$ cat src/rtl/riscv_core_me_wb_pipe_reg.sv
// ME->WB pipeline register with valid/ready handshake, 2-entry skid buffer,
// synchronous flush and optional x0-write suppression.
module riscv_core_me_wb_pipe_reg #(
    parameter int unsigned XLEN        = 32,
    parameter int unsigned RD_W        = 5,
    parameter int unsigned SEL_W       = 2,
    parameter bit          X0_SUPPRESS = 1'b1
) (
    input  logic             CLK,
    input  logic             RST,
    input  logic             ACT,
    input  logic             in_valid,
    output logic             in_ready,
    input  logic [XLEN-1:0]  in_alu,
    input  logic [XLEN-1:0]  in_memdat,
    input  logic [XLEN-1:0]  in_pc,
    input  logic [RD_W-1:0]  in_rd,
    input  logic             in_regwrite,
    input  logic [SEL_W-1:0] in_rfwt_sel,
    input  logic             flush,
    output logic             out_valid,
    input  logic             out_ready,
    output logic [XLEN-1:0]  out_alu,
    output logic [XLEN-1:0]  out_memdat,
    output logic [XLEN-1:0]  out_pc,
    output logic [RD_W-1:0]  out_rd,
    output logic             out_regwrite,
    output logic [SEL_W-1:0] out_rfwt_sel,
    output logic [1:0]       occupancy
);

    typedef struct packed {
        logic [XLEN-1:0]  alu;
        logic [XLEN-1:0]  memdat;
        logic [XLEN-1:0]  pc;
        logic [RD_W-1:0]  rd;
        logic             regwrite;
        logic [SEL_W-1:0] rfwt_sel;
    } bundle_t;

    bundle_t main_q, skid_q, in_b;
    logic    main_v, skid_v;
    logic    main_v_nxt, skid_v_nxt;
    logic    ld_main_in, ld_main_skid, ld_skid;
    logic    acc, rel;

    always_comb begin
        in_b.alu      = in_alu;
        in_b.memdat   = in_memdat;
        in_b.pc       = in_pc;
        in_b.rd       = in_rd;
        in_b.regwrite = in_regwrite & ~(X0_SUPPRESS && (in_rd == '0));
        in_b.rfwt_sel = in_rfwt_sel;
    end

    // in_ready depends on held state only, so out_ready never reaches it combinationally
    assign in_ready = ~skid_v;
    assign acc      = ACT & in_valid & in_ready & ~flush;
    assign rel      = main_v & out_ready;

    always_comb begin
        main_v_nxt   = main_v;
        skid_v_nxt   = skid_v;
        ld_main_in   = 1'b0;
        ld_main_skid = 1'b0;
        ld_skid      = 1'b0;
        if (flush) begin
            main_v_nxt = 1'b0;
            skid_v_nxt = 1'b0;
        end else if (!main_v) begin
            if (acc) begin
                main_v_nxt = 1'b1;
                ld_main_in = 1'b1;
            end
        end else if (rel) begin
            // skid entry is older than any new input, so it advances first
            if (skid_v) begin
                ld_main_skid = 1'b1;
                skid_v_nxt   = 1'b0;
            end else if (acc) begin
                ld_main_in = 1'b1;
            end else begin
                main_v_nxt = 1'b0;
            end
        end else if (acc) begin
            ld_skid    = 1'b1;
            skid_v_nxt = 1'b1;
        end
    end

    always_ff @(posedge CLK or negedge RST) begin
        if (!RST) begin
            main_v <= 1'b0;
            skid_v <= 1'b0;
            main_q <= '0;
            skid_q <= '0;
        end else begin
            main_v <= main_v_nxt;
            skid_v <= skid_v_nxt;
            if (ld_main_in) begin
                main_q <= in_b;
            end else if (ld_main_skid) begin
                main_q <= skid_q;
            end
            if (ld_skid) begin
                skid_q <= in_b;
            end
        end
    end

    always_comb begin
        out_valid    = main_v;
        out_alu      = main_q.alu;
        out_memdat   = main_q.memdat;
        out_pc       = main_q.pc;
        out_rd       = main_q.rd;
        out_regwrite = main_v & main_q.regwrite;
        out_rfwt_sel = main_q.rfwt_sel;
        occupancy    = {1'b0, main_v} + {1'b0, skid_v};
    end

endmodule

$ cat config.mk
export PLATFORM = asap7
export DESIGN_NAME = riscv_core_me_wb_pipe_reg
export DESIGN_NICKNAME = d
export VERILOG_FILES = /design/src/rtl/riscv_core_me_wb_pipe_reg.sv
export SDC_FILE = /design/constraint.sdc
export NUM_CORES = 1
export LEC_CHECK = 0
export BUFFER_PORTS_ARGS = -buffer_cell BUFx4_ASAP7_75t_R
export CAP_MARGIN = 20
export CORE_MARGIN = 1.5
export CORE_UTILIZATION = 60
export CORNER = WC
export DETAILED_ROUTE_END_ITERATION = 12
export MAX_ROUTING_LAYER = M5
export PLACE_DENSITY = 0.86
export SLEW_MARGIN = 20
export SYNTH_ARGS = -nofsm -noshare
export SYNTH_HDL_FRONTEND = slang
export SYNTH_SLANG_ARGS = --single-unit
$ cat constraint.sdc
# times in ps, capacitances in fF
create_clock -name CLK -period 1130 [get_ports CLK]
set_clock_uncertainty 10 [all_clocks]
set_input_delay 169.5 -clock CLK [delete_from_list [all_inputs] [get_ports CLK]]
set_output_delay 169.5 -clock CLK [all_outputs]
set_load 2 [all_outputs]
==> results.toml, run 1 <==
[run_status]
status = "finished, final reports clean"

[power]
p_sw_uw = 157
pwr-share-seq_pct = 35.9
ir_worst_vdd_mv = 0.644
power_frac_clock_pct = 30.1
cellLeakagePower_uw = 2.23
power_density_nw_per_um2 = 2230
swShare_pct = 30.4
comb_power_share_pct = 33.9
p_int_uw = 357

[min_path]
hp-class = "in2async"

[placed_design]
place_area_sq_um = 219
place_congestion = 0.634
io_buffers = 217
dp_cells = 1647
post-dp-hpwl_microns = 2860

[cts]
hold_buffers = 0
clk_latency_ps = 144
htree_levels = 1
ctsResizeCount = 0
cts_max_path_buffers = 3
cts_tree = "done"
clk_pin_slew_ps = 23
clkSinkCount = 210
cts_buffers = 27
cts_root_buffer = "BUFx4"
cts_setup_buffers = 0

[floorplan]
initial_core_util_pct = 61.2
die_w_microns = 21.4
die_h_microns = 21.4
fp-row-count = 67
dieArea_sq_um = 458
core_sq_um = 332
pin_count = 218

[route]
wirelength_m2_microns = 1540
dr_wl_m3_microns = 2290
viasPerCell = 8.28
drt-initial-drc-count = 324
wire_per_inst_microns = 2.75
vias = 14179
route.detailed.drc = 0
dr_wl_m4_microns = 744
wl_microns = 4720
dr.pass1.iters = 3
postRouteAntennaNets = 0

[grt]
grt_pass1_wl_microns = 7140
grt_max_degree = 128
track_usage_pct = 15.5
grt_pass1_vias = 12902
grt-ovfl-total = 0

[synth]
synth_top_area_share_pct = 39.2
ys_warn_count = 1
syn_area_sq_um = 203
ys_ff_latch = 210
synth_cell_types = 27
yosysSeqAreaShare_pct = 39.2
synth_top_area_cell = "DFFASRHQNx1"
syn_avg_cell_area_sq_um = 0.153
synthCells = 1325
synthTopCellsByArea = "DFFASRHQNx1 (39%), AO31x2 (24%), AND4x1 (10%), BUFx2 (8.0%), OR4x1 (5.2%)"

[sta]
fmax_mhz = 1490
rsz0062_at_grt = "false"
hold_viol_final = 0
post-route-period-util_pct = 59.5
slew_headroom_pct = 23.8
setup-tns-final_ps = 0
fin_hold_ws_ps = 24.7
setup_viol = 0
maxSlewViolCount = 0
worst_slew_pin_slew_ps = 244
finalCriticalPeriod_ps = 673

[worst_setup_path]
r2r_cells = 5
crit_arrival_ps = 493
cpPeakStageDelay_ps = 93
path_class = "reg2out"
worstSetupEndpointType = "output port"
worstReg2RegStart = "out_valid"
cp-start-kind = "register"
r2r_end = "skid_q[86]"
path_cells = "BUFx5, BUFx16f, INVx8, BUFx4"
timing.critical_path.fanout_max = 38
reg2reg_slack_ps = 472
slowest_stage = "DFFASRHQNx1"
worst_ep_required_time_ps = 951

[finish]
layout-drive-gt1-share_pct = 34.2
nets = 1670
ff_latch_area_sq_um = 79.6
fin_util_pct = 69.7
fin_cells = 1712
area.growth.synth_to_final_pct = 13.9
diodes = 0
multi_input_area_sq_um = 91.4
nFillCells = 1410
fin_area_sq_um = 231

[flow_run]
drv_cap = 0
[synth_stat cells, drive strengths merged]
cell type,count
OR2,2
AO21,106
TIEHI,1
INV,211
BUF,263
OR5,1
AO31,208
NOR2,4
AOI21,1
NAND3,1
AND5,2
AND3,1
AND4,206
XOR2,1
OR3,2
DFFASRHQN,210
NAND2,1
OR4,104
[sequential cells by signal, indices dropped and copies added, names as in the netlist]
register	cells
out_pc	32
skid_q	104
out_rfwt_sel	2
main_q	1
out_valid	1
out_memdat	32
skid_v	1
out_alu	32
out_rd	5
[metrics by stage]
step | setup WS (ps) | total power, uW
2_1_floorplan | 670 | 324
3_3_place_gp | 424 | 355
3_5_place_dp | 417 | 358
4_1_cts | 408 | 512
5_1_grt | 440 | 531
6_report | 457 | 516
[critical path: cells and delay by family (launching register included)]
family | cells | cell delay, ps
buffers and inverters | 4 | 225
DFF | 1 | 93
[layout by cell type, fill, tap and decap left out, types with 2 or more instances in the layout]
| cell type | count |
|---|---|
| BUFx4 | 218 |
| OR4x1 | 104 |
| AND5x1 | 2 |
| OR2x2 | 2 |
| BUFx5 | 11 |
| NOR2x1 | 3 |
| TIEHIx1 | 210 |
| AO21x1 | 90 |
| BUFx16f | 11 |
| BUFx24 | 3 |
| AO21x2 | 16 |
| INVx1 | 208 |
| INVx6 | 2 |
| AO31x2 | 208 |
| BUFx8 | 34 |
| BUFx10 | 4 |
| DFFASRHQNx1 | 210 |
| BUFx2 | 11 |
| AND4x1 | 206 |
| BUFx3 | 6 |
| BUFx6f | 4 |
[final cells by class]
type / count / share of cell area [%]
Clock inverter: 2 / 0.0819
Sequential cell: 210 / 34.4
Tap cell: 134 / 1.69
Inverter: 211 / 4.08
Clock buffer: 45 / 3.02
Multi-Input combinational cell: 640 / 39.5
Tie cell: 210 / 3.97
Timing Repair Buffer: 260 / 13.3
[routing by layer]
metal,vias up,track usage (%),share of wire (%)
M2,7708,27.9,33
M1,4932,-,-
M7,-,-,0
M6,0,-,0
M5,0,2.45,3.1
M3,1375,24.2,49
M4,164,3.68,16
[worst max-delay path by stage]
stage / from / endpoint / slack, ps
floorplan: flush / out_memdat[10] / 670
global placement: out_ready / skid_q[86] / 424
detailed placement: out_ready / skid_q[100] / 417
CTS: out_valid / out_valid / 408
global route: out_valid / out_valid / 440
finish: out_valid / out_valid / 457
[kinds of logic (layout without fill, tap and decap cells)]
logic type                count (synthesis)  in the layout  synth area share [%]
buffers and inverters                   474            518                  15.8
and+or+nand+nor                         324            324                  16.3
AOI/OAI and AO/OA                       315            315                  28.6
DFF                                     210            210                  39.2
other                                     1            210                0.0215
xor gates and xnor gates                  1              1                0.0789
[power groups by stage]
stage	combinational (uW)	clock [uW]	sequential (uW)
after floorplan	137	0	187
after global placement	168	0	188
after detailed placement	170	0	188
after CTS	171	156	185
after global routing	182	162	187
final	175	155	185
(Power assumes the default switching activity.)
==> run 2, diff against run 1 <==
--- a/config.mk
+++ b/config.mk
@@ -8,11 +8,11 @@
 export BUFFER_PORTS_ARGS = -buffer_cell BUFx4_ASAP7_75t_R
 export CAP_MARGIN = 20
 export CORE_MARGIN = 1.5
-export CORE_UTILIZATION = 60
+export CORE_UTILIZATION = 59
 export CORNER = WC
 export DETAILED_ROUTE_END_ITERATION = 12
 export MAX_ROUTING_LAYER = M5
-export PLACE_DENSITY = 0.86
+export PLACE_DENSITY = 0.85
 export SLEW_MARGIN = 20
 export SYNTH_ARGS = -nofsm -noshare
 export SYNTH_HDL_FRONTEND = slang
==> constraint.sdc (replaced) <==
# times in ps, capacitances in fF
create_clock -name CLK -period 675 [get_ports CLK]
set_clock_uncertainty 10 [all_clocks]
set_input_delay 101.25 -clock CLK [delete_from_list [all_inputs] [get_ports CLK]]
set_output_delay 101.25 -clock CLK [all_outputs]
set_load 2 [all_outputs]
==> results.toml, run 2 (synthesis results as in run 1) <==
[finish]
regMostFlops = "skid_q"
area.growth.synth_to_final_pct = 16.5
final_common_cell = "BUFx4"
largest_reg_flops = 104
mostFrequentLayoutCells = "BUFx4 (218), DFFASRHQNx1 (210), TIEHIx1 (210)"
layout-drive-gt1-share_pct = 38.4
nFillCells = 1436
diodes = 0
nets = 1778

[floorplan]
pin_count = 218
die_h_microns = 21.6
die_w_microns = 21.6
dieArea_sq_um = 465
core_sq_um = 340
fp-row-count = 68
initial_core_util_pct = 59.7

[placed_design]
post-dp-hpwl_microns = 2930
place_congestion = 0.621
io_buffers = 217

[power]
swShare_pct = 30.6
p_int_uw = 596
power_density_nw_per_um2 = 3640
p_sw_uw = 264
cellLeakagePower_uw = 2.23
power_frac_clock_pct = 29.2
comb_power_share_pct = 34.8
pwr-share-seq_pct = 36.0
ir_worst_vdd_mv = 1.25

[sta]
setup-tns-final_ps = 0
worst_slew_pin_slew_ps = 230
fin_hold_ws_ps = 9.70
rsz0062_at_grt = "false"
slew_headroom_pct = 28.1
hold_viol_final = 0
fmax_mhz = 1760
post-route-period-util_pct = 84.3
setup_viol = 0
finalCriticalPeriod_ps = 569
maxSlewViolCount = 0

[run_status]
status = "finished, final reports clean"

[worst_setup_path]
slowest_stage = "DFFASRHQNx1"
path_class = "reg2out"
cp-start-kind = "register"
cpPeakStageDelay_ps = 97
reg2reg_slack_ps = 120
worstSetupEndpointType = "output port"
crit_arrival_ps = 458
worst_ep_required_time_ps = 564
r2r_cells = 8
r2r_end = "out_alu[0]"
timing.critical_path.fanout_max = 56
path_cells = "BUFx4f, XOR2x2, BUFx4"
worstReg2RegStart = "out_valid"

[route]
route.detailed.drc = 0
wirelength_m2_microns = 1580
dr_wl_m4_microns = 699
dr_wl_m3_microns = 2410
wire_per_inst_microns = 2.66
viasPerCell = 8.08
postRouteAntennaNets = 0
wl_microns = 4850
vias = 14724
drt-initial-drc-count = 402
dr.pass1.iters = 4

[cts]
cts_tree = "done"
clkSinkCount = 210
cts_max_path_buffers = 3
cts_buffers = 27
htree_levels = 1
cts_root_buffer = "BUFx4"
clk_latency_ps = 143
clk_pin_slew_ps = 22

[grt]
grt-ovfl-total = 0
grt_pass1_vias = 13308
grt_pass1_wl_microns = 7270
grt_max_degree = 123
track_usage_pct = 15.7

[flow_run]
drv_cap = 0

[min_path]
min-delay-start = "in_valid"
hp-class = "in2reg"
whs_path_depth = 3
holdPathEnd = "out_valid"
## run 2: changes by cell type in the layout (fill, tap and decap cells not counted), moves of 2 or more
cell,before,now
BUFx10,4,1
BUFx16f,11,5
BUFx2,11,128
BUFx24,3,1
BUFx3,6,9
BUFx6f,4,9
## run 2: worst max-delay path, delay by kind of cell (launching register included)
family	cells	cell delay (ps)
xor+xnor	1	66
buf+inv	2	138
flops	1	97
## run 2: worst max-delay path by stage
| stage | start | to | slack, ps | depth (start not counted) |
|---|---|---|---|---|
| finish | out_valid | occupancy[0] | 106 | 3 |
| global route | out_valid | occupancy[1] | 83 | 3 |
| CTS | out_valid | occupancy[0] | 98 | 3 |
| detailed placement | out_valid | main_q[2] | 110 | 4 |
| global placement | out_valid | occupancy[0] | 115 | 3 |
| floorplan | skid_v | out_alu[30] | 267 | 7 |
## run 2: timing repair
item                       4_1_cts  5_1_grt
resized for setup                2        0
hold buffers                    84       25
setup endpoints to repair        3        0
setup buffers                    3        0
hold endpoints to repair       160       25
## run 2: final cells by class
| type | instances | area [sq um] | area share [%] |
|---|---|---|---|
| clock buffer | 47 | 6.91 | 2.92 |
| tie | 210 | 9.19 | 3.88 |
| timing repair buffer | 368 | 36.1 | 15.2 |
| sequential | 210 | 79.6 | 33.6 |
| inverter | 211 | 9.45 | 3.99 |
| multi-input combinational | 640 | 91.4 | 38.6 |
| tap | 136 | 3.97 | 1.68 |
## run 2: layer usage
| metal | vias to the layer above | global-route usage (%) | part of all wire, % |
|---|---|---|---|
| M2 | 7986 | 28.3 | 33 |
| M6 | 0 | - | 0 |
| M3 | 1412 | 24.9 | 50 |
| M4 | 178 | 3.30 | 14 |
| M5 | 0 | 2.40 | 3.3 |
| M7 | - | - | 0 |
| M1 | 5148 | - | - |
## run 2: metrics by stage
step | power (uW) | setup slack (ps) | instance area [sq um] | std cells | utilization, %
after global routing | 886 | 82.9 | 237 | 1822 | 69.6
after floorplan | 541 | 267 | 212 | 1534 | -
after detailed placement | 599 | 110 | 219 | 1657 | 64.5
final | 861 | 106 | 237 | 1822 | 69.6
after global placement | 595 | 115 | 219 | 1657 | 64.5
after CTS | 855 | 98.1 | 233 | 1791 | 68.4
## run 2: power by group through the flow
stage / clock [uW] / combinational, uW / sequential (uW)
floorplan: 0 / 229 / 312
global placement: 0 / 281 / 314
detailed placement: 0 / 285 / 315
CTS: 251 / 294 / 310
global route: 262 / 312 / 312
finish: 251 / 300 / 310
